Note: the PDK is modified. The flow below ran on IHP SG13G2 with a modified .lib file, in which the cells' delays, pin capacitances and power were randomly rescaled. The results are therefore not those of the original IHP SG13G2. The other PDK files (.lef, .gds, wire RC) are unchanged.

### src/rtl/uart_packet_scheduler.sv
// Byte FIFO plus framing sequencer feeding the BPSK modulator: preamble, sync, length, payload, checksum.
// Build option PKT_SCHED_CRC_EN selects a CRC-8 (poly 0x07) checksum instead of the default XOR.
module uart_packet_scheduler #(
  parameter int          FIFO_DEPTH     = 16,
  parameter int          PKT_LEN        = 8,
  parameter int          PREAMBLE_BYTES = 2,
  parameter logic [7:0]  SYNC_WORD      = 8'hD3,
  parameter int          FLUSH_TIMEOUT  = 4096
) (
  input  logic                          clk,
  input  logic                          rst_n,
  input  logic [7:0]                    uart_word,
  input  logic                          uart_ready,
  output logic                          tx_bit,
  output logic                          tx_valid,
  input  logic                          tx_accept,
  output logic                          busy,
  output logic [$clog2(FIFO_DEPTH):0]   fifo_count,
  output logic                          overflow
);

  localparam int AW = $clog2(FIFO_DEPTH);
  localparam int CW = AW + 1;
  localparam int TW = $clog2(FLUSH_TIMEOUT + 1);

  typedef enum logic [2:0] {
    S_IDLE,
    S_PRE,
    S_SYNC,
    S_LEN,
    S_PAY,
    S_CSUM
  } state_t;

  state_t         state_q, state_d;
  logic [7:0]     shreg_q, shreg_d;
  logic [2:0]     bit_cnt_q, bit_cnt_d;
  logic [7:0]     byte_cnt_q, byte_cnt_d;
  logic [7:0]     len_q, len_d;
  logic [7:0]     csum_q, csum_d;
  logic [TW-1:0]  timer_q, timer_d;
  logic           ready_q;
  logic [AW-1:0]  wr_ptr_q, wr_ptr_d;
  logic [AW-1:0]  rd_ptr_q, rd_ptr_d;
  logic [CW-1:0]  count_q, count_d;
  logic           overflow_q, overflow_d;

  logic [7:0]     mem [FIFO_DEPTH];
  logic [7:0]     head;
  logic           push_req, push, pop, launch, accept;

  function automatic logic [7:0] csum_step(input logic [7:0] acc, input logic [7:0] data);
    logic [7:0] c;
`ifdef PKT_SCHED_CRC_EN
    c = acc ^ data;
    for (int i = 0; i < 8; i++) begin
      c = c[7] ? ({c[6:0], 1'b0} ^ 8'h07) : {c[6:0], 1'b0};
    end
`else
    c = acc ^ data;
`endif
    return c;
  endfunction

  // Rising edge of the level-style ready strobe gives exactly one push per pulse.
  always_comb begin
    push_req   = uart_ready && !ready_q;
    push       = push_req && (count_q != CW'(FIFO_DEPTH));
    overflow_d = overflow_q || (push_req && (count_q == CW'(FIFO_DEPTH)));
    head       = mem[rd_ptr_q];
    accept     = (state_q != S_IDLE) && tx_accept;
    launch     = (state_q == S_IDLE) &&
                 ((count_q >= CW'(PKT_LEN)) ||
                  ((timer_q == TW'(FLUSH_TIMEOUT)) && (count_q != '0)));
  end

  always_comb begin
    state_d    = state_q;
    shreg_d    = shreg_q;
    bit_cnt_d  = bit_cnt_q;
    byte_cnt_d = byte_cnt_q;
    len_d      = len_q;
    csum_d     = csum_q;
    pop        = 1'b0;

    if (state_q == S_IDLE) begin
      if (launch) begin
        state_d    = S_PRE;
        shreg_d    = 8'hAA;
        bit_cnt_d  = 3'd0;
        byte_cnt_d = 8'd0;
        csum_d     = 8'd0;
        len_d      = (count_q >= CW'(PKT_LEN)) ? 8'(PKT_LEN) : 8'(count_q);
      end
    end else if (accept) begin
      if (bit_cnt_q != 3'd7) begin
        shreg_d   = {shreg_q[6:0], 1'b0};
        bit_cnt_d = bit_cnt_q + 3'd1;
      end else begin
        // Byte boundary: load the next byte directly so there is no bubble.
        bit_cnt_d = 3'd0;
        case (state_q)
          S_PRE: begin
            if (byte_cnt_q == 8'(PREAMBLE_BYTES - 1)) begin
              state_d = S_SYNC;
              shreg_d = SYNC_WORD;
            end else begin
              byte_cnt_d = byte_cnt_q + 8'd1;
              shreg_d    = 8'hAA;
            end
          end
          S_SYNC: begin
            state_d = S_LEN;
            shreg_d = len_q;
          end
          S_LEN: begin
            state_d    = S_PAY;
            shreg_d    = head;
            pop        = 1'b1;
            byte_cnt_d = 8'd0;
            csum_d     = csum_step(csum_q, head);
          end
          S_PAY: begin
            if (byte_cnt_q == len_q - 8'd1) begin
              state_d = S_CSUM;
              shreg_d = csum_q;
            end else begin
              shreg_d    = head;
              pop        = 1'b1;
              byte_cnt_d = byte_cnt_q + 8'd1;
              csum_d     = csum_step(csum_q, head);
            end
          end
          default: begin
            state_d = S_IDLE;
            shreg_d = 8'd0;
          end
        endcase
      end
    end
  end

  always_comb begin
    wr_ptr_d = push ? wr_ptr_q + AW'(1) : wr_ptr_q;
    rd_ptr_d = pop  ? rd_ptr_q + AW'(1) : rd_ptr_q;
    count_d  = count_q;
    if (push && !pop) count_d = count_q + CW'(1);
    else if (pop && !push) count_d = count_q - CW'(1);

    timer_d = timer_q;
    if (launch || (count_q == '0)) timer_d = '0;
    else if ((state_q == S_IDLE) && (count_q < CW'(PKT_LEN)) && (timer_q != TW'(FLUSH_TIMEOUT)))
      timer_d = timer_q + TW'(1);
  end

  always_ff @(posedge clk or negedge rst_n) begin
    if (!rst_n) begin
      state_q    <= S_IDLE;
      shreg_q    <= 8'd0;
      bit_cnt_q  <= 3'd0;
      byte_cnt_q <= 8'd0;
      len_q      <= 8'd0;
      csum_q     <= 8'd0;
      timer_q    <= '0;
      ready_q    <= 1'b0;
      wr_ptr_q   <= '0;
      rd_ptr_q   <= '0;
      count_q    <= '0;
      overflow_q <= 1'b0;
    end else begin
      state_q    <= state_d;
      shreg_q    <= shreg_d;
      bit_cnt_q  <= bit_cnt_d;
      byte_cnt_q <= byte_cnt_d;
      len_q      <= len_d;
      csum_q     <= csum_d;
      timer_q    <= timer_d;
      ready_q    <= uart_ready;
      wr_ptr_q   <= wr_ptr_d;
      rd_ptr_q   <= rd_ptr_d;
      count_q    <= count_d;
      overflow_q <= overflow_d;
    end
  end

  // Storage carries no reset so it can map onto RAM; the pointers define validity.
  always_ff @(posedge clk) begin
    if (push) mem[wr_ptr_q] <= uart_word;
  end

  assign tx_bit     = shreg_q[7];
  assign tx_valid   = (state_q != S_IDLE);
  assign busy       = (state_q != S_IDLE);
  assign fifo_count = count_q;
  assign overflow   = overflow_q;

endmodule

### config.mk
export PLATFORM = ihp-sg13g2
export DESIGN_NAME = uart_packet_scheduler
export DESIGN_NICKNAME = d
export VERILOG_FILES = /design/src/rtl/uart_packet_scheduler.sv
export SDC_FILE = /design/constraint.sdc
export NUM_CORES = 1
export LEC_CHECK = 0
export BUFFER_PORTS_ARGS = -buffer_cell sg13g2_buf_2
export CAP_MARGIN = 10
export CORE_MARGIN = 20
export CORE_UTILIZATION = 39
export CTS_BUF_LIST = sg13g2_buf_8
export DETAILED_ROUTE_END_ITERATION = 16
export LIB_FILES = /design/modified/sg13g2_stdcell_typ_1p20V_25C.lib
export SYNTH_ARGS = -nofsm -noshare
export SYNTH_HDL_FRONTEND = slang
export SYNTH_SLANG_ARGS = --single-unit
### constraint.sdc
create_clock -name clk -period 3.4 [get_ports clk]
set_input_delay 0.51 -clock clk [delete_from_list [all_inputs] [get_ports clk]]
set_output_delay 0.51 -clock clk [all_outputs]
set_load 0.005 [all_outputs]
### ihp-sg13g2_excerpts/config.mk
# Some lines of ihp-sg13g2/config.mk
# The design's config.mk overrides what is set with ?=.
export DONT_USE_CELLS += \
sg13g2_lgcp_1 \
sg13g2_sighold \
sg13g2_slgcp_1 \
sg13g2_dfrbp_2
export IO_PLACER_V ?= Metal2
export IO_PLACER_H ?= Metal3
export MIN_ROUTING_LAYER    ?= Metal2
export MAX_ROUTING_LAYER    ?= Metal5
### ihp-sg13g2_excerpts/tech.lef
# Some lines of ihp-sg13g2/lef/sg13g2_tech.lef
LAYER Metal1
  TYPE ROUTING ;
  DIRECTION HORIZONTAL ;
  PITCH 0.42 ;
  WIDTH 0.16 ;
END Metal1
LAYER Metal2
  TYPE ROUTING ;
  DIRECTION VERTICAL ;
  PITCH 0.48 ;
  WIDTH 0.20 ;
END Metal2
LAYER Metal3
  TYPE ROUTING ;
  DIRECTION HORIZONTAL ;
  PITCH 0.42 ;
  WIDTH 0.20 ;
END Metal3
LAYER Metal4
  TYPE ROUTING ;
  DIRECTION VERTICAL ;
  PITCH 0.48 ;
  WIDTH 0.20 ;
END Metal4
LAYER Metal5
  TYPE ROUTING ;
  DIRECTION HORIZONTAL ;
  PITCH 0.42 ;
  WIDTH 0.20 ;
END Metal5
# Some lines of ihp-sg13g2/lef/sg13g2_stdcell.lef
SITE CoreSite
  CLASS CORE ;
  SIZE 0.48 BY 3.78 ;
END CoreSite
### ihp-sg13g2_excerpts/setRC.tcl
# Some lines of ihp-sg13g2/setRC.tcl
# kohm/um and pF/um, for estimates until the routed wires are extracted.
set_layer_rc -layer Metal2 -resistance 2.53519E-03 -capacitance 1.69121E-04
set_layer_rc -layer Metal3 -resistance 1.54329E-03 -capacitance 1.82832E-04
set_layer_rc -layer Metal4 -resistance 6.31424E-04 -capacitance 1.66454E-04
set_layer_rc -layer Metal5 -resistance 6.84051E-04 -capacitance 8.57431E-05
set_wire_rc -signal -resistance 2.07259E-03 -capacitance 1.73072E-04
set_wire_rc -clock -resistance 2.48603E-03 -capacitance 1.44812E-04
### ihp-sg13g2_excerpts/modified/cells.lib
/* modified .lib (not the original values) */
/* Excerpt of the modified library that the flow read. It holds, for a selection of cell families,
   the type with the most instances after synthesis (run 1). Some cells of the worst setup path
   after layout (run 1) are included. Delay tables are given for some arcs of that path, cut to the
   rows and columns near its slews and loads. Where several tables fit an arc's edges, the slowest
   sets its delay; tables that set no delay on this path are left out. Further tables are examples,
   with their first few index points only. Everything else is left out. */
/* /design/modified/sg13g2_stdcell_typ_1p20V_25C.lib (modified) */
library (sg13g2_stdcell_typ_1p20V_25C) {
  delay_model : table_lookup;
  capacitive_load_unit (1,pf);
  leakage_power_unit : "1pW";
  time_unit : "1ns";
  voltage_unit : "1V";
  nom_voltage : 1.2;
  power_lut_template (POWER_7x7ds1) {
    variable_1 : input_transition_time;
    variable_2 : total_output_net_capacitance;
  }
  lu_table_template (TIMING_DELAY_7x7ds1) {
    variable_1 : input_net_transition;
    variable_2 : total_output_net_capacitance;
  }
  power_lut_template (passive_POWER_7x1ds1) {
    variable_1 : input_transition_time;
  }
  cell (sg13g2_a221oi_1) {
    area : 14.5152;
    cell_leakage_power : 145.228;
    pin (Y) {
      direction : "output";
      function : "!((A1*A2)+(B1*B2)+C1)";
      timing () {
        related_pin : "B2";
        timing_sense : negative_unate;
        timing_type : combinational;
        when : "(A1 * !A2 * B1 * !C1)";
        cell_rise (TIMING_DELAY_7x7ds1) {
          index_1 ("0.0966, 0.174");
          index_2 ("0.001, 0.0234");
          values ( \
            "0.177147, 0.438867", \
            "0.204736, 0.473643" \
          );
        }
      }
      timing () {
        related_pin : "C1";
        timing_sense : negative_unate;
        timing_type : combinational;
        when : "(A1 * !A2 * !B1 * !B2)";
        cell_fall (TIMING_DELAY_7x7ds1) {
          index_1 ("0.0966, 0.174, 0.3294");
          index_2 ("0.001, 0.0234");
          values ( \
            "0.0653091, 0.160139", \
            "0.0830058, 0.205756", \
            "0.106116, 0.274568" \
          );
        }
      }
    }
    pin (A1) {
      direction : "input";
      capacitance : 0.00323354;
      rise_capacitance : 0.00320596;
      fall_capacitance : 0.00326112;
    }
    pin (A2) {
      direction : "input";
      capacitance : 0.00327269;
      rise_capacitance : 0.00332533;
      fall_capacitance : 0.00322007;
    }
    pin (B1) {
      direction : "input";
      capacitance : 0.00318774;
      rise_capacitance : 0.00317867;
      fall_capacitance : 0.00319681;
    }
    pin (B2) {
      direction : "input";
      capacitance : 0.00329244;
      rise_capacitance : 0.00336292;
      fall_capacitance : 0.00322197;
    }
    pin (C1) {
      direction : "input";
      capacitance : 0.00311293;
      rise_capacitance : 0.00319737;
      fall_capacitance : 0.00302849;
    }
  }
  cell (sg13g2_and2_1) {
    area : 9.072;
    cell_leakage_power : 170.636;
    pin (X) {
      direction : "output";
      function : "(A*B)";
      timing () {
        related_pin : "B";
        timing_sense : positive_unate;
        timing_type : combinational;
        cell_fall (TIMING_DELAY_7x7ds1) {
          index_1 ("0.0186, 0.0966");
          index_2 ("0.001, 0.0234");
          values ( \
            "0.0694326, 0.1333", \
            "0.110023, 0.175169" \
          );
        }
      }
    }
    pin (A) {
      direction : "input";
      capacitance : 0.0022883;
      rise_capacitance : 0.00228993;
      fall_capacitance : 0.00228667;
    }
    pin (B) {
      direction : "input";
      capacitance : 0.00228251;
      rise_capacitance : 0.00233055;
      fall_capacitance : 0.00223447;
    }
  }
  cell (sg13g2_buf_1) {
    area : 7.2576;
    cell_leakage_power : 119.142;
    pin (X) {
      direction : "output";
      function : "A";
      timing () {
        related_pin : "A";
        timing_sense : positive_unate;
        timing_type : combinational;
        cell_rise (TIMING_DELAY_7x7ds1) {
          index_1 ("0.0186, 0.0966, 0.174, 0.3294");
          index_2 ("0.0234, 0.039");
          values ( \
            "0.118774, 0.163658", \
            "0.153705, 0.198661", \
            "0.175902, 0.220773", \
            "0.208785, 0.253572" \
          );
        }
      }
    }
    pin (A) {
      direction : "input";
      capacitance : 0.00237656;
      rise_capacitance : 0.00240737;
      fall_capacitance : 0.00234575;
    }
  }
  cell (sg13g2_dfrbpq_1) {
    area : 48.9888;
    cell_leakage_power : 423.728;
    pin (Q) {
      direction : "output";
      function : "IQ";
      timing () {
        related_pin : "CLK";
        timing_sense : non_unate;
        timing_type : rising_edge;
        cell_fall (TIMING_DELAY_7x7ds1) {
          index_1 ("0.0186, 0.0966");
          index_2 ("0.0234, 0.039");
          values ( \
            "0.161021, 0.187673", \
            "0.190077, 0.216834" \
          );
        }
      }
    }
    pin (CLK) {
      direction : "input";
      capacitance : 0.00290816;
      rise_capacitance : 0.00311782;
      fall_capacitance : 0.00266357;
      internal_power () {
        rise_power (passive_POWER_7x1ds1) {
          index_1 ("0.0186, 0.0966, 0.174");
          values ( \
            "0.0195528, 0.0188691, 0.0189158" \
          );
        }
      }
    }
    pin (D) {
      direction : "input";
      capacitance : 0.0014906;
      rise_capacitance : 0.00148001;
      fall_capacitance : 0.00150121;
    }
    pin (RESET_B) {
      direction : "input";
      capacitance : 0.00534099;
      rise_capacitance : 0.00535142;
      fall_capacitance : 0.0053323;
    }
    ff (IQ,IQN) {
      clear : "RESET_B'";
      clocked_on : "CLK";
      next_state : "D";
    }
  }
  cell (sg13g2_inv_1) {
    area : 5.4432;
    cell_leakage_power : 71.1936;
    pin (Y) {
      direction : "output";
      function : "!(A)";
      timing () {
        related_pin : "A";
        timing_sense : negative_unate;
        timing_type : combinational;
        cell_rise (TIMING_DELAY_7x7ds1) {
          index_1 ("0.0186, 0.0966");
          index_2 ("0.001, 0.0234");
          values ( \
            "0.0226212, 0.0933866", \
            "0.0438167, 0.140117" \
          );
        }
      }
    }
    pin (A) {
      direction : "input";
      capacitance : 0.00237998;
      rise_capacitance : 0.00242294;
      fall_capacitance : 0.00233704;
    }
  }
  cell (sg13g2_mux2_1) {
    area : 18.144;
    cell_leakage_power : 261.119;
    pin (X) {
      direction : "output";
      function : "(!S*A0)+(S*A1)";
      timing () {
        related_pin : "A0";
        timing_sense : positive_unate;
        timing_type : combinational;
        cell_rise (TIMING_DELAY_7x7ds1) {
          index_1 ("0.0186, 0.0966");
          index_2 ("0.001, 0.0234");
          values ( \
            "0.0754296, 0.142855", \
            "0.109336, 0.177079" \
          );
        }
      }
      internal_power () {
        related_pin : "S";
        rise_power (POWER_7x7ds1) {
          index_1 ("0.0186, 0.0966");
          index_2 ("0.001, 0.0234, 0.039");
          values ( \
            "0.010166, 0.0105923, 0.0106231", \
            "0.0100637, 0.0104683, 0.0105337" \
          );
        }
      }
    }
    pin (A0) {
      direction : "input";
      capacitance : 0.00297519;
      rise_capacitance : 0.00302062;
      fall_capacitance : 0.00292975;
    }
    pin (A1) {
      direction : "input";
      capacitance : 0.00308653;
      rise_capacitance : 0.00313178;
      fall_capacitance : 0.00304128;
    }
    pin (S) {
      direction : "input";
      capacitance : 0.00540383;
      rise_capacitance : 0.00545335;
      fall_capacitance : 0.00535431;
    }
  }
  cell (sg13g2_nand2_1) {
    area : 7.2576;
    cell_leakage_power : 112.931;
    pin (Y) {
      direction : "output";
      function : "!(A*B)";
      internal_power () {
        related_pin : "B";
        rise_power (POWER_7x7ds1) {
          index_1 ("0.0186, 0.0966");
          index_2 ("0.001, 0.0234, 0.039");
          values ( \
            "0.00318413, 0.00342496, 0.00338467", \
            "0.00293511, 0.00320275, 0.00321124" \
          );
        }
      }
    }
    pin (A) {
      direction : "input";
      capacitance : 0.00236646;
      rise_capacitance : 0.00240066;
      fall_capacitance : 0.00233226;
    }
    pin (B) {
      direction : "input";
      capacitance : 0.00244206;
      rise_capacitance : 0.00253874;
      fall_capacitance : 0.00234536;
    }
  }
  cell (sg13g2_nand2b_1) {
    area : 9.072;
    pin (Y) {
      direction : "output";
      function : "!(!A_N*B)";
      timing () {
        related_pin : "A_N";
        timing_sense : positive_unate;
        timing_type : combinational;
        cell_fall (TIMING_DELAY_7x7ds1) {
          index_1 ("0.0186, 0.0966");
          index_2 ("0.001, 0.0234");
          values ( \
            "0.0551323, 0.139644", \
            "0.0834751, 0.168509" \
          );
        }
      }
    }
    pin (A_N) {
      direction : "input";
      capacitance : 0.00183859;
      rise_capacitance : 0.00186312;
      fall_capacitance : 0.00181405;
    }
    pin (B) {
      direction : "input";
      capacitance : 0.0024808;
      rise_capacitance : 0.00257784;
      fall_capacitance : 0.00238377;
    }
  }
  cell (sg13g2_nand2b_2) {
    area : 14.5152;
    pin (Y) {
      direction : "output";
      function : "!(!A_N*B)";
      timing () {
        related_pin : "A_N";
        timing_sense : positive_unate;
        timing_type : combinational;
        cell_fall (TIMING_DELAY_7x7ds1) {
          index_1 ("0.0186, 0.0966");
          index_2 ("0.001, 0.0468");
          values ( \
            "0.074108, 0.165645", \
            "0.107701, 0.199435" \
          );
        }
      }
    }
    pin (A_N) {
      direction : "input";
      capacitance : 0.00180374;
      rise_capacitance : 0.00183031;
      fall_capacitance : 0.00177717;
    }
    pin (B) {
      direction : "input";
      capacitance : 0.00460484;
      rise_capacitance : 0.00468087;
      fall_capacitance : 0.00452881;
    }
  }
  cell (sg13g2_nor2_1) {
    area : 7.2576;
    cell_leakage_power : 65.5096;
    pin (Y) {
      direction : "output";
      function : "!(A+B)";
      timing () {
        related_pin : "A";
        timing_sense : negative_unate;
        timing_type : combinational;
        cell_rise (TIMING_DELAY_7x7ds1) {
          index_1 ("0.0186, 0.0966");
          index_2 ("0.001, 0.0234");
          values ( \
            "0.0390115, 0.160813", \
            "0.0610179, 0.189757" \
          );
        }
      }
    }
    pin (A) {
      direction : "input";
      capacitance : 0.00246295;
      rise_capacitance : 0.00243987;
      fall_capacitance : 0.00248604;
    }
    pin (B) {
      direction : "input";
      capacitance : 0.00236444;
      rise_capacitance : 0.00242414;
      fall_capacitance : 0.00230473;
    }
  }
  cell (sg13g2_o21ai_1) {
    area : 9.072;
    cell_leakage_power : 112.71;
    pin (Y) {
      direction : "output";
      function : "!((A1+A2)*B1)";
      timing () {
        related_pin : "A1";
        timing_sense : negative_unate;
        timing_type : combinational;
        cell_rise (TIMING_DELAY_7x7ds1) {
          index_1 ("0.0186, 0.0966, 0.174");
          index_2 ("0.001, 0.0234");
          values ( \
            "0.0701836, 0.234808", \
            "0.100116, 0.268834", \
            "0.119578, 0.297953" \
          );
        }
      }
    }
    pin (A1) {
      direction : "input";
      capacitance : 0.00380985;
      rise_capacitance : 0.00391452;
      fall_capacitance : 0.00370518;
    }
    pin (A2) {
      direction : "input";
      capacitance : 0.00377488;
      rise_capacitance : 0.00398612;
      fall_capacitance : 0.00356364;
    }
    pin (B1) {
      direction : "input";
      capacitance : 0.00362688;
      rise_capacitance : 0.00372857;
      fall_capacitance : 0.00352519;
    }
  }
  cell (sg13g2_or2_1) {
    area : 9.072;
    cell_leakage_power : 163.151;
    pin (X) {
      direction : "output";
      function : "(A+B)";
      timing () {
        related_pin : "A";
        timing_sense : positive_unate;
        timing_type : combinational;
        cell_rise (TIMING_DELAY_7x7ds1) {
          index_1 ("0.0186, 0.0966");
          index_2 ("0.001, 0.0234");
          values ( \
            "0.0484754, 0.105213", \
            "0.0804361, 0.137624" \
          );
        }
      }
    }
    pin (A) {
      direction : "input";
      capacitance : 0.00244406;
      rise_capacitance : 0.00243471;
      fall_capacitance : 0.00245341;
    }
    pin (B) {
      direction : "input";
      capacitance : 0.00227415;
      rise_capacitance : 0.00232547;
      fall_capacitance : 0.00222282;
    }
  }
  cell (sg13g2_tiehi) {
    area : 7.2576;
    cell_leakage_power : 53.4208;
    pin (L_HI) {
      direction : "output";
      function : "1";
    }
  }
  cell (sg13g2_xnor2_1) {
    area : 14.5152;
    cell_leakage_power : 188.924;
    pin (Y) {
      direction : "output";
      function : "!(A^B)";
      timing () {
        related_pin : "A";
        timing_sense : non_unate;
        timing_type : combinational;
        cell_rise (TIMING_DELAY_7x7ds1) {
          index_1 ("0.0186, 0.0966");
          index_2 ("0.001, 0.0234, 0.039");
          values ( \
            "0.0522203, 0.178958, 0.265293", \
            "0.0786603, 0.20984, 0.296524" \
          );
        }
      }
    }
    pin (A) {
      direction : "input";
      capacitance : 0.00635262;
      rise_capacitance : 0.00639013;
      fall_capacitance : 0.00631512;
    }
    pin (B) {
      direction : "input";
      capacitance : 0.00574979;
      rise_capacitance : 0.00577386;
      fall_capacitance : 0.00572572;
    }
  }
}
Results with the modified .lib:
=== After elaboration in Yosys (flattened, before gate mapping) ===
Memories as Yosys holds them, arrays and structs flattened.
Cells that the tools add are included.

* Register bits after elaboration: 66
* Latch bits: 0
* RAM bits: 128
* ROM bits: 0
* Input port bits: 12
* Output and inout bits: 9
* Memories: 1

* $add $sub $neg: 8
* $mul: 0
* Divide/modulo/power cells: 0
* Magnitude comparators: 2
* Eq/ne operators: 17
* Shifts and indexed selects: 0
* Multiplexer cells: 42
* Bitwise operators: 1
* Reductions and logical operators: 30

{| class="wikitable"
|+ Memories
! name !! words !! bits a word !! rd ports !! clocked after Yosys merged registers in !! write ports !! line !! text
|-
| mem || 16 || 8 || 1 || 0 || 1 || 48 || <nowiki>logic [7:0] mem [FIFO_DEPTH];</nowiki>
|}

{| class="wikitable"
|+ Operators by type and width
! operator !! number
|-
| 8-bit 2-to-1 mux || 15
|-
| 8-bit case mux with 4 select lines || 1
|-
| 3-bit 2-to-1 mux || 10
|-
| 13-bit 2-to-1 mux || 2
|-
| 8-bit case mux with 3 select lines || 1
|-
| 8-bit case mux with 2 select lines || 1
|-
| 5-bit 2-to-1 mux || 3
|-
| 3-bit != test (second input constant) || 5
|-
| 13-bit by 1-bit adder with 13-bit output (second input constant) || 1
|-
| 13-bit == test (second input constant) || 1
|-
| 13-bit != test (second input constant) || 1
|-
| 3-bit case mux with 4 select lines || 1
|-
| 1-bit logical AND || 10
|-
| 5-bit AND reduction || 2
|-
| 4-bit by 1-bit adder with 4-bit output (second input constant) || 2
|-
| 8-bit by 1-bit adder with 8-bit output (second input constant) || 1
|-
| 8-bit by 1-bit == test with 1-bit output (second input constant) || 1
|-
| 8-bit == test || 1
|-
| 8-bit by 1-bit subtractor with 8-bit output (second input constant) || 1
|-
| 8-bit bitwise XOR || 1
|-
| 7-bit 2-to-1 mux || 1
|-
| 3-bit by 2-bit == test with 1-bit output (second input constant) || 2
|-
| 1-bit 2-to-1 mux || 6
|-
| 6-bit AND reduction || 1
|-
| 20 further kinds || 29
|}

=== Logic depth before layout (Yosys ltp) ===
Gate-level depths: netlist (run 1).

* Word-level depth: 10
* Gate-level depth with buffers: 12
* Depth with buffers taken out: 8

=== Least setup slack after synthesis (run 1) ===
OpenSTA, ideal clock, no wires.

* Path type: reg2reg
* Start: register byte_cnt_q[2]
* End: register byte_cnt_q[1]
* Setup time: 0.115 ns
* Arrival time: 1.398 ns
* Data required time: 3.285 ns
* Setup slack: 1.887 ns
* Stages on the path, launching flop included: 11
* Buffers on the path: 3
* Period minus slack after synthesis: 1.513 ns
* Cells stage by stage: dfrbpq_1 > buf_8 > nand2b_2 > and2_1 > a221oi_1 > a221oi_1 > buf_4 > a221oi_1 > nor2b_1 > buf_4 > a221oi_1

* Longest elaborated chain between the ends: 3

{| class="wikitable"
|+ Ends and longest elaborated chain
! element !! line !! text
|-
| from (decl) || 38 || <nowiki>logic [7:0] byte_cnt_q, byte_cnt_d;</nowiki>
|-
| from (signal assigned) || 174 || <nowiki>byte_cnt_q <= byte_cnt_d;</nowiki>
|-
| 8-bit == test / 8-bit by 1-bit == test with 1-bit output (equally long branches) || 124, 104 ||
|-
| 3-bit != test (no line) || -- ||
|-
| 6-bit AND reduction (no line) (*) || -- ||
|}

Every way passes the cells marked *; elsewhere a longest branch is shown, timed or not.
A chain may end at the register's enable or synchronous reset.

=== Worst setup path after layout (run 1) ===
* Start: register byte_cnt_q[2]
* End: register csum_q[6]

* Longest elaborated chain between the ends: 3

{| class="wikitable"
|+ Ends and longest elaborated chain
! element !! line !! text
|-
| 8-bit == test || 124 || <nowiki>if (byte_cnt_q == len_q - 8'd1) begin</nowiki>
|-
| 3-bit != test (no line) || -- ||
|-
| 5-bit AND reduction (no line) || -- ||
|-
| to (signal assigned) || 176 || <nowiki>csum_q <= csum_d;</nowiki>
|-
| to (decl) || 40 || <nowiki>logic [7:0] csum_q, csum_d;</nowiki>
|}

Every way passes these cells.

=== Cells and area after synthesis (run 1), for the excerpt's cell types ===
{| class="wikitable"
|+ Cells by type
! cell type !! number !! area of all instances (um^2)
|-
| dfrbpq_1 || 190 || 9,307.9
|-
| mux2_1 || 134 || 2,431.3
|-
| nand2_1 || 61 || 442.7
|-
| buf_1 || 47 || 341.1
|-
| o21ai_1 || 45 || 408.2
|-
| nor2_1 || 45 || 326.6
|-
| a221oi_1 || 22 || 319.3
|-
| inv_1 || 21 || 114.3
|-
| nand2b_1 || 20 || 181.4
|-
| xnor2_1 || 19 || 275.8
|-
| and2_1 || 16 || 145.2
|-
| or2_1 || 10 || 90.7
|-
| nand2b_2 || 1 || 14.5
|-
| tiehi || 1 || 7.3
|-
| other types (22) || 181 || 3,008.2
|-
| total || 813 || 17,414.5
|}

=== Slew, load and delay along the final worst setup path (run 1) ===
Loads are pin plus wire capacitance. Wire resistance can move a delay away from a plain table lookup.

* Path type: reg2reg
* Clock arrival at the launching flip-flop: 0.3175 ns

{| class="wikitable"
|+ Arcs
! cell type !! timing arc !! edge in and out !! wire delay to the input (ns) !! input slew (ns) !! load capacitance (pF) !! cell delay (ns) !! output arrival (ns)
|-
| dfrbpq_1 || CLK to Q || rise to fall || 0.0000 || 0.0278 || 0.0298 || 0.1750 || 0.4926
|-
| nand2b_2 || A_N to Y || fall to fall || 0.0002 || 0.0746 || 0.0123 || 0.1208 || 0.6136
|-
| and2_1 || B to X || fall to fall || 0.0001 || 0.0520 || 0.0039 || 0.0952 || 0.7089
|-
| a221oi_1 || A2 to Y || fall to rise || 0.0000 || 0.0272 || 0.0083 || 0.2430 || 0.9519
|-
| a221oi_1 || C1 to Y || rise to fall || 0.0001 || 0.2178 || 0.0097 || 0.1424 || 1.0944
|-
| buf_1 || A to X || fall to fall || 0.0001 || 0.1393 || 0.0386 || 0.1931 || 1.2877
|-
| a221oi_1 || B2 to Y || fall to rise || 0.0007 || 0.1291 || 0.0094 || 0.2880 || 1.5764
|-
| buf_1 || A to X || rise to rise || 0.0001 || 0.2393 || 0.0372 || 0.2289 || 1.8054
|-
| buf_1 || A to X || rise to rise || 0.0010 || 0.1625 || 0.0326 || 0.1989 || 2.0053
|-
| a21oi_1 || A2 to Y || rise to fall || 0.0006 || 0.1434 || 0.0029 || 0.1216 || 2.1274
|-
| nand2b_1 || A_N to Y || fall to fall || 0.0000 || 0.0670 || 0.0025 || 0.0785 || 2.2060
|}

* Arrival time: 2.2060 ns
* Data required time: 3.6290 ns
* Setup slack: 1.4230 ns

Results with the modified .lib:
==> results of run 1 <==
-- how the worst max path moves through the flow --
stage                     slack [ps]            end           from
after floorplan                 1890  byte_cnt_q[1]  byte_cnt_q[2]
after global placement          1360     mem[13][0]     uart_ready
after detailed placement        1340     mem[13][1]     uart_ready
after CTS                       1430      csum_q[6]  byte_cnt_q[2]
after global routing            1240      csum_q[6]  byte_cnt_q[2]
final                           1420      csum_q[6]  byte_cnt_q[2]
-- per-layer routing --
layer,global-route usage,up-vias
Metal1,-,3288
Metal2,0.1439,2864
Metal3,0.09972,87
Metal4,0.0002084,0
Metal5,0,-
-- area by class of cell --
class	instances	area [um2]	area share
Inverter	21	114.3	0.005909
Tie cell	128	929.0	0.04803
Timing Repair Buffer	76	589.7	0.03048
Clock buffer	49	1156	0.05975
Multi-Input combinational cell	522	7236	0.3741
Sequential cell	190	9308	0.4812
Clock inverter	2	10.89	0.0005628
-- critical path, cell delays in order (launching register included) --
cell and delay [ps]:
dfrbpq_1 180, nand2b_2 120, and2_1 100, a221oi_1 240, a221oi_1 140, buf_1 190
a221oi_1 290, buf_1 230, buf_1 200, a21oi_1 120, nand2b_1 80
-- power by group through the flow --
stage,combinational [mW],clock (mW),sequential [mW]
2_1_floorplan,1.45,0,7.62
3_3_place_gp,1.64,0,7.74
3_5_place_dp,1.67,0,7.75
4_1_cts,1.68,1.83,7.70
5_1_grt,1.83,1.93,7.77
6_report,1.67,1.81,7.70
-- registers in the layout, indices dropped and copies added (netlist names) --
register	cells
mem	128
timer_q	13
byte_cnt_q	8
csum_q	8
shreg_q	8
fifo_count	5
len_q	4
rd_ptr_q	4
wr_ptr_q	4
bit_cnt_q	3
state_q	3
overflow	1
ready_q	1
-- cell families (layout without fill, tap and decap cells) --
group | count (synthesis) | count (layout) | synth area share
AND/OR/NAND/NOR | 225 | 225 | 0.1139
flip-flops | 190 | 190 | 0.5345
multiplexers | 169 | 169 | 0.2162
AO/OA/AOI/OAI | 102 | 102 | 0.06376
buffers and inverters | 100 | 148 | 0.04959
XOR/XNOR | 26 | 26 | 0.02167
other | 1 | 128 | 0.0004168
-- layout by cell type, fill, tap and decap left out, types with 8 or more instances in the layout --
cell type,n
nor2b_1,14
and2_1,16
a21oi_1,20
nand2b_1,20
xnor2_1,19
dfrbpq_1,190
or2_1,10
a221oi_1,22
o21ai_1,45
tiehi,128
nor3_1,12
inv_1,23
mux4_1,35
a21oi_2,8
buf_1,55
mux2_1,134
buf_2,21
nand2_1,61
nand4_1,12
nor2_1,45
buf_8,49
nand3_1,13
==> key figures, run 1 <==
Global routing
  • Initial antenna violation count: 0
  • First-pass GRT wire length: about 44,000 um
  • Vias in the first global route: roughly 6,600
  • Grt total ovfl: 0
  • Total GRT Usage: 0.05987
  • Pin count of the biggest net entering global routing: 17

Routing
  • 1st-pass router iterations: 4
  • Highest metal used: Metal4
  • Metal4 WL: roughly 620 um
  • Vias: a little over 6,000
  • DR vias/cell: about 6.3
  • # DRC: 0
  • Metal2 WL: roughly 15,000 um
  • Antenna Violating Nets Remaining: 0
  • WL Metal3: 12,700 um
  • Overall routed net length: 27,870 um
  • Wire per inst: 28.21 um
  • DR iter-0 viols: roughly 240

STA
  • # setup viols final: 0
  • Worst slew margin: 0.6889
  • Endpoints failing hold: 0
  • Slew at the pin closest to its max-slew limit: 780.1 ps
  • Final TNS setup: 0 ps
  • RSZ-0062 raised after global routing: no
  • Tcrit/Tclk final: 0.5815
  • Final WS setup: roughly 1400 ps
  • Final hold slack: ~220 ps
  • Fin Clk Skew: around 7.4 ps
  • Max Freq: 505.8 MHz
  • Crit path time final: between 1500 and 2000 ps
  • Max-slew violation count: 0
  • Max-fanout violation count: 1

Die
  • # Taps: 0
  • Core Rows: 55
  • Die X: roughly 250 um
  • Die ar.: roughly 63,000 um2
  • IO Pins: 21
  • Core area: ~44,000 um2
  • Starting Density: 0.3975
  • Die height: around 250 um

Placed design
  • Placed Cells: ~940
  • DP Worst Slack: about 1300 ps
  • Dpl cell area: 18,180 um2
  • Routability cong.: about 0.46
  • Dpl hpwl: between 15,000 and 20,000 um
  • IO Port Bufs: 20

Cells and area
  • Final Util: 0.4415
  • # fillers: 2,535
  • Nets: 1,000
  • Layout area overhead: 11.08%
  • Diode count: 0
  • Non-filler cells, final: approximately 990
  • Finished layout cell area: 19,340 um2
  • Share of post-route cells with drive strength above 1: 0.08300

Worst hold path
  • Hold path endpoint: overflow
  • Min-Delay Path Class: reg -> reg
  • Worst Min Path Start: overflow
  • Worst Hold Depth: 1

Setup path
  • Worst R2R Setup Slack: between 1000 and 1500 ps
  • Worst endpoint data arrival time: between 2000 and 2500 ps
  • CP Capture Type: register
  • Reg2reg end: csum_q[6]
  • Worst Path Class, Setup: reg -> reg
  • R2r startpoint: byte_cnt_q[2]
  • Req. time, crit path: between 3000 and 4000 ps
  • Worst Setup Start Kind: register
  • Reg2reg path depth: 10
  • Worst-path maximum fanout: 8

Pwr
  • Clk network pwr share: 0.162
  • Cell internal pwr: between 9 and 10 mW
  • Power Dens Cells: around 580 nW/um2
  • Sequential power share: 0.689
  • Switch Pwr: approximately 1.6 mW
  • Switching Share: 0.1461
  • Leakage: 1518 nW
  • Tot Pwr: approximately 11 mW
  • Combinational share of power: 0.149
  • Worst vdd ir: 7.606 mV

Clock tree
  • H-tree depth: 5
  • TritonCTS clock tree: done
  • CTS sink count: 190
  • Post-CTS resize count: 0
  • Clock buffer depth: 3
  • Clock Latency Late Sink: roughly 320 ps
  • CTS clk-pin slew, worst paths: roughly 30 ps
  • Cts hold-fix bufs: 0
  • Postcts setup bufs: 0
  • TritonCTS Buffers: between 40 and 50
  • Root Buffer Master: buf_8

Synth
  • Yosys top cell area share: 0.5345
  • FF+latch count, synth: between 150 and 200
  • Synth Warn #: 1
  • Sequential area share after synthesis: 0.5345
  • Top_reg_cell synth: dfrbpq_1
  • Dominant cell type by area after synthesis: dfrbpq_1
  • Most frequent cell after synthesis: dfrbpq_1
  • Yosys cell types: 36
  • Synthesized instance count: around 810
  • Synth top area cells: dfrbpq_1 53%, mux2_1 14%, mux4_1 7.7%, nand2_1 2.5%, o21ai_1 2.3%
  • Mapped cell area: roughly 17,000 um2
  • Synth top cells by count: 190 x dfrbpq_1, 134 x mux2_1, 61 x nand2_1, 47 x buf_1
  • Post-Syn Area per Cell: around 21 um2

Outcome
  • Failing checks: max-fanout violations
  • Status: complete, but fails checks

Run
  • # Max-Cap Violations: 0
Note: power is estimated with default switching activity, not from simulation.
==> run 2, diff against run 1 <==
==> constraint.sdc (replaced) <==
create_clock -name clk -period 2.04 [get_ports clk]
set_input_delay 0.306 -clock clk [delete_from_list [all_inputs] [get_ports clk]]
set_output_delay 0.306 -clock clk [all_outputs]
set_load 0.005 [all_outputs]
Results with the modified .lib:
==> run 2 against run 1 <==
The run still ends with max-fanout violations unresolved. Critical path depth shrank 1. Flip-flop and latch count unchanged. Maximum frequency is 6.5% higher. First-iteration DRC count grew 3.8%. Largest cell class unchanged.
==> key figures, run 2 (synthesis results as in run 1) <==
Outcome
  • Status: complete, but fails checks
  • Failing checks: max-fanout violations

Cells and area
  • Non-filler cells, final: 1,007 (+1.9%)
  • Finished layout cell area: 19,520 um2 (+0.92%)
  • Max FFs per register: 128 (unchanged)
  • Biggest regs: mem (128), timer_q (13)
  • Footprint of the multi-input gates: 7236 um2 (unchanged)
  • Most frequent cells in the layout: 190 x dfrbpq_1, 134 x mux2_1, 128 x tiehi
  • Share of post-route cells with drive strength above 1: 0.08739 (+0.004392)
  • Most flops, register: mem
  • Nets: 1,019 (+1.9%)
  • Final Util: 0.4456 (+0.004059)
  • Register area: 9308 um2 (unchanged)
  • Commonest non-fill, non-tap cell in the layout: dfrbpq_1
  • Diode count: 0 (unchanged)
  • Layout area overhead: 12.10%
  • # fillers: 2,503 (-1.3%)

Die
  • Starting Density: 0.3975 (unchanged)
  • Die X: 251.3 um (unchanged)
  • IO Pins: 21 (unchanged)
  • Core area: 43,810 um2 (unchanged)
  • Die height: 251.3 um (unchanged)
  • # Taps: 0 (unchanged)
  • Die ar.: 63,160 um2 (unchanged)
  • Core Rows: 55 (unchanged)

STA
  • Final WS setup: 184.5 ps (-1238 ps)
  • Endpoints failing hold: 0 (unchanged)
  • Final TNS setup: 0 ps (unchanged)
  • Worst slew margin: 0.8357 (+0.1468)
  • Max-slew violation count: 0 (unchanged)
  • RSZ-0062 raised after global routing: no
  • Tcrit/Tclk final: 0.9096 (+0.3281)
  • Fin Clk Skew: 7.843 ps (+0.4447 ps)
  • Max Freq: 538.9 MHz (+6.5%)
  • # setup viols final: 0 (unchanged)
  • Max-fanout violation count: 1 (unchanged)
  • Slew at the pin closest to its max-slew limit: 412.0 ps (-368.1 ps)
  • Crit path time final: 1856 ps (-121.5 ps)

Pwr
  • Power Dens Cells: 955.6 nW/um2 (+65%)
  • Leakage: 1514 nW (-0.28%)
  • Worst vdd ir: 16.03 mV (+110%)

Setup path
  • Worst Path Class, Setup: reg -> reg
  • Req. time, crit path: 2240 ps (-1390 ps)
  • Crit-path cells: nor3_1 -> and4_1 -> and4_1 -> nor2_1 -> a221oi_1 -> buf_1 -> buf_1 -> a21oi_2 -> a221oi_1
  • WP buf/inv: 2 (-1)
  • Worst endpoint data arrival time: 2050 ps (-160 ps)
  • Slowest cell on the critical path: and4_1
  • CP Capture Type: register
  • Worst Setup Start Kind: register
  • Crit-path max cell delay: 290 ps (about the same)
  • Worst-path maximum fanout: 8 (unchanged)
  • CP delay by family, top: simple AND/OR/NAND/NOR gates

Routing
  • Vias: 6,259 (+0.32%)
  • Highest metal used: Metal4
  • WL Metal3: 12,790 um (+0.68%)
  • Overall routed net length: 27,770 um (-0.36%)
  • DR iter-0 viols: 248 (+3.8%)
  • Metal4 WL: 337 um (-46%)
  • Metal2 WL: 14,640 um (+0.66%)
  • 1st-pass router iterations: 4 (unchanged)
  • Antenna Violating Nets Remaining: 0 (unchanged)
  • DR vias/cell: 6.215 (-1.6%)
  • # DRC: 0 (unchanged)
  • Wire per inst: 27.57 um (-2.2%)

Global routing
  • Pin count of the biggest net entering global routing: 17 (unchanged)
  • Total GRT Usage: 0.06036 (+0.0004910)
  • Initial antenna violation count: 0 (unchanged)
  • Grt total ovfl: 0 (unchanged)
  • Vias in the first global route: 6,713 (+1.8%)
  • First-pass GRT wire length: 44,510 um (+1.6%)

Placed design
  • Routability cong.: 0.4628 (+0.43%)
  • Dpl hpwl: 20,220 um (+1.9%)
  • Placed Cells: 954 (+1.8%)
  • DP Worst Slack: 102.4 ps (-1240 ps)
  • Dpl cell area: 18,340 um2 (+0.89%)
  • IO Port Bufs: 20 (unchanged)

Clock tree
  • H-tree depth: 5 (unchanged)
  • Post-CTS resize count: 0 (unchanged)
  • TritonCTS Buffers: 49 (unchanged)
  • TritonCTS clock tree: done
  • Clock Latency Late Sink: 320 ps (about the same)
  • Clock buffer depth: 3 (unchanged)
  • Root Buffer Master: buf_8
  • CTS sink count: 190 (unchanged)
  • CTS clk-pin slew, worst paths: 30 ps (about the same)

Run
  • # Max-Cap Violations: 0 (unchanged)

Worst hold path
  • Min-Delay Path Class: in -> reg
==> run 2: cell count changes in the layout (fill, tap and decap cells not counted), sizes merged <==
cell | before | now
buf | 125 | 144
==> run 2: per-stage QoR <==
| stage | total power, mW | hold WS (ps) |
|---|---|---|
| CTS | 18.73 | 54.27 |
| detailed placement | 15.73 | 215.9 |
| global placement | 15.66 | 219.3 |
| global route | 19.24 | 47.81 |
| finish | 18.65 | 80.86 |
| floorplan | 15.11 | 212.0 |
==> run 2: final cells by class <==
type | instances | share of cell area
clock buffers | 49 | 0.05921
flip-flops and latches | 190 | 0.4768
repair buffers | 95 | 0.03932
tie cells | 128 | 0.04759
inverters | 21 | 0.005856
multi-input cells | 522 | 0.3707
clock inverters | 2 | 0.0005577
==> run 2: worst register-to-register path: stages, from the launching register on <==
cell and delay [ps]:
dfrbpq_1 150, nor3_1 100, and4_1 230, and4_1 290
nor2_1 130, a221oi_1 180, buf_1 160, buf_1 230
a21oi_2 140, a221oi_1 120
==> run 2: final timing paths <==
kind,start,to,slack [ps],cells past startpoint
setup reg to reg,timer_q[9],byte_cnt_q[2],180,9
hold / removal,uart_ready,ready_q,80,1
min in group asynchronous,rst_n,timer_q[10],220,1
hold reg to reg,overflow,overflow,220,1
setup / recovery,timer_q[9],byte_cnt_q[2],180,9
max in group asynchronous,rst_n,csum_q[5],1270,3
==> run 2: where the power goes <==
part	internal (mW)	switching [mW]
Combinational	1.73	1.07
Sequential	12.3	0.572
Clock	1.94	1.08
Total	15.9	2.72
==> run 2: layer usage <==
layer	track usage	vias to the layer above
Metal1	-	3324
Metal5	0	-
Metal3	0.1020	68
Metal4	0	0
Metal2	0.1435	2867
==> run 2: repair_timing <==
action                     in CTS  in global routing
setup endpoints to repair       0                  7
hold buffers                    0                  0
setup buffers                   0                  2
==> run 3, diff against run 2 <==
--- a/config.mk
+++ b/config.mk
@@ -5,6 +5,7 @@
 export SDC_FILE = /design/constraint.sdc
 export NUM_CORES = 1
 export LEC_CHECK = 0
+export ABC_AREA = 1
 export BUFFER_PORTS_ARGS = -buffer_cell sg13g2_buf_2
 export CAP_MARGIN = 10
 export CORE_MARGIN = 20
==> constraint.sdc (replaced) <==
create_clock -name clk -period 1.95 [get_ports clk]
set_input_delay 0.2925 -clock clk [delete_from_list [all_inputs] [get_ports clk]]
set_output_delay 0.2925 -clock clk [all_outputs]
set_load 0.005 [all_outputs]
Results with the modified .lib:
==> run 3 against run 2 <==
The flow still finishes with violations (max-fanout violations). Synthesized cell count grew 41%. Combinational power grew 19%. Critical path depth grew 2. Non-clock buffer count grew 15. Critical endpoint is now shreg_q[4].
==> key figures, run 3 <==
Outcome
  • Status: complete, but fails checks
  • Failing checks: max-fanout violations

STA
  • # setup viols final: 0 (unchanged)
  • Max Freq: 611.7 MHz (+13%)
  • Fin Clk Skew: 5.912 ps (-1.930 ps)
  • Slew at the pin closest to its max-slew limit: 426.1 ps (+14.11 ps)
  • RSZ-0062 raised after global routing: no
  • Final TNS setup: 0 ps (unchanged)
  • Max-fanout violation count: 1 (unchanged)
  • Crit path time final: 1635 ps (-220.7 ps)
  • Max-slew violation count: 0 (unchanged)
  • Final hold slack: 70.58 ps (-10.28 ps)
  • Tcrit/Tclk final: 0.8384 (-0.07118)
  • Endpoints failing hold: 0 (unchanged)
  • Worst slew margin: 0.8301 (-0.005626)
  • Final WS setup: 315.1 ps (+130.7 ps)

Cells and area
  • Commonest non-fill, non-tap cell in the layout: nand2_1
  • Final Util: 0.4573 (+0.01167)
  • Max FFs per register: 128 (unchanged)
  • Biggest regs: mem (128), timer_q (13)
  • Finished layout cell area: 19,530 um2 (about the same)
  • Share of post-route cells with drive strength above 1: 0.08235 (-0.005035)
  • Layout area overhead: 13.83%
  • Nets: 1,372 (+35%)
  • Most flops, register: mem
  • # fillers: 2,625 (+4.9%)
  • Non-filler cells, final: 1,360 (+35%)
  • Most frequent cells in the layout: 245 x nand2_1, 190 x dfrbpq_1, 142 x o21ai_1
  • Diode count: 0 (unchanged)

Placed design
  • Routability cong.: 0.4647 (+0.41%)
  • IO Port Bufs: 20 (unchanged)
  • Dpl cell area: 18,370 um2 (+0.16%)
  • Placed Cells: 1,309 (+37%)
  • Dpl hpwl: 25,190 um (+25%)
  • DP Worst Slack: 281.0 ps (+178.5 ps)

Synth
  • Yosys top cell area share: 0.5424 (+0.007913)
  • Mux contribution to synthesized area: 0 (-0.2162)
  • Top_reg_cell synth: dfrbpq_1
  • Post-synthesis compound-gate area fraction: 0.1353 (+0.07157)
  • Most frequent cell after synthesis: nand2_1
  • Xor and xnor area share after synthesis: 0.005921 (-0.01575)
  • Post-Syn Area per Cell: 15.00 um2 (-30%)
  • Yosys cell types: 32 (-11%)
  • Main combinational cell family by area after synthesis: simple AND/OR/NAND/NOR gates
  • Simple-gate area share of the yosys netlist: 0.2446 (+0.1307)
  • Dominant cell type by area after synthesis: dfrbpq_1
  • Synth Warn #: 1 (unchanged)
  • FF+latch count, synth: 190 (unchanged)
  • Mapped cell area: 17,160 um2 (-1.5%)
  • Sequential area share after synthesis: 0.5424 (+0.007913)
  • Synth top area cells: dfrbpq_1 54%, nand2_1 10%, o21ai_1 7.5%, a21oi_1 5.1%, nor2_1 4.1%
  • Synthesized instance count: 1,144 (+41%)
  • Synth top cells by count: 245 x nand2_1, 190 x dfrbpq_1, 142 x o21ai_1, 107 x inv_1

Setup path
  • Crit-path max cell delay: 360 ps (+70 ps)
  • CP Capture Type: register
  • Worst-path maximum fanout: 8 (unchanged)
  • Crit-path cells: inv_1 -> nor2_1 -> buf_2 -> nand2_1 -> nand3_1 -> o21ai_1 -> a21oi_1 -> nand2_1 -> nand3_1 -> nand3_1 -> o21ai_1
  • Worst endpoint data arrival time: 1850 ps (-200 ps)
  • WP buf/inv: 2 (unchanged)
  • Req. time, crit path: 2170 ps (-70 ps)
  • Worst Path Class, Setup: reg -> reg
  • Worst Setup Start Kind: register
  • Most frequent CP cell: nand3_1
  • Slowest cell on the critical path: nor2_1
  • CP delay by family, top: simple AND/OR/NAND/NOR gates

Routing
  • Antenna Violating Nets Remaining: 0 (unchanged)
  • DR vias/cell: 5.854 (-5.8%)
  • 1st-pass router iterations: 5 (+1)
  • Vias: 7,962 (+27%)
  • DR iter-0 viols: 404 (+63%)
  • # DRC: 0 (unchanged)
  • Wire per inst: 23.83 um (-14%)
  • Overall routed net length: 32,410 um (+17%)

Pwr
  • Worst vdd ir: 13.75 mV (-14%)
  • Tot Pwr: 20.21 mW (+8.3%)
  • Leakage: 1413 nW (-6.7%)
  • Power Dens Cells: 1035 nW/um2 (+8.3%)

Clock tree
  • H-tree depth: 5 (unchanged)
  • Clock buffer depth: 3 (unchanged)
  • Cts hold-fix bufs: 0 (unchanged)
  • CTS clk-pin slew, worst paths: 30 ps (about the same)
  • CTS sink count: 190 (unchanged)
  • TritonCTS Buffers: 49 (unchanged)
  • Post-CTS resize count: 0 (unchanged)
  • TritonCTS clock tree: done
  • Postcts setup bufs: 0 (unchanged)
  • Clock Latency Late Sink: 320 ps (about the same)
  • Root Buffer Master: buf_8

Global routing
  • Total GRT Usage: 0.07010 (+0.009740)
  • Grt total ovfl: 0 (unchanged)
  • Vias in the first global route: 7,923 (+18%)
  • First-pass GRT wire length: 51,220 um (+15%)
  • Pin count of the biggest net entering global routing: 17 (unchanged)
  • Initial antenna violation count: 0 (unchanged)

Worst hold path
  • Min-Delay Path Class: in -> reg

Run
  • # Max-Cap Violations: 0 (unchanged)

Die
  • Core area: 42,720 um2 (-2.5%)
  • Core Rows: 54 (-1.8%)
  • Starting Density: 0.4017 (+0.004201)
  • Die ar.: 62,380 um2 (-1.2%)
  • Die height: 249.8 um (-0.61%)
  • IO Pins: 21 (unchanged)
  • # Taps: 0 (unchanged)
  • Die X: 249.8 um (-0.61%)
==> run 3: changes by cell type after synthesis, sizes merged, moves of 15 or more <==
cell and delta:
inv +92, nand2 +196, mux4 -35, nor2 +60, a21oi +69, and2 -15, o21ai +97, mux2 -134
nand3 +41
==> run 3: final timing paths <==
path                              from         end  slack [ps]  cells past startpoint
setup reg to reg           rd_ptr_q[1]  shreg_q[4]         320                     11
min in group asynchronous        rst_n  state_q[1]         130                      1
max in group asynchronous        rst_n   csum_q[3]        1210                      3
setup / recovery           rd_ptr_q[1]  shreg_q[4]         320                     11
hold / removal              uart_ready     ready_q          70                      1
hold reg to reg             shreg_q[0]  shreg_q[0]         220                      2
==> run 3: layer usage <==
layer / routed length (um) / global-route usage
Metal2: 16950 / 0.1712
Metal3: 14640 / 0.1140
Metal5: 113 / 0.0008360
Metal4: 708 / 0.00007021
==> run 3: logic make-up after synthesis <==
| kind of cell | count (synthesis) |
|---|---|
| buffers and inverters | 185 |
| flip-flops | 190 |
| AND/OR/NAND/NOR | 511 |
| XOR/XNOR | 7 |
| other | 1 |
| AO/OA/AOI/OAI | 250 |
==> run 3: worst register-to-register path: cells and delay by family (launching register included) <==
family	cells	stage delay [ps]
AOI/OAI and AO/OA	3	370
buffers and inverters	2	360
DFF	1	160
and+or+nand+nor	6	640
==> run 3: power breakdown <==
part,internal (mW),switching (mW)
Sequential,13.2,0.532
Clock,2.03,1.14
Combinational,1.60,1.72
==> run 3: final cells by class <==
class / instances / area [um2] / share of cell area
clock buffers: 49 / 1156 / 0.05917
clock inverters: 2 / 10.89 / 0.0005573
inverters: 113 / 633.2 / 0.03242
multi-input cells: 768 / 6621 / 0.3389
flip-flops and latches: 190 / 9308 / 0.4765
tie cells: 128 / 929.0 / 0.04756
repair buffers: 110 / 876.4 / 0.04486
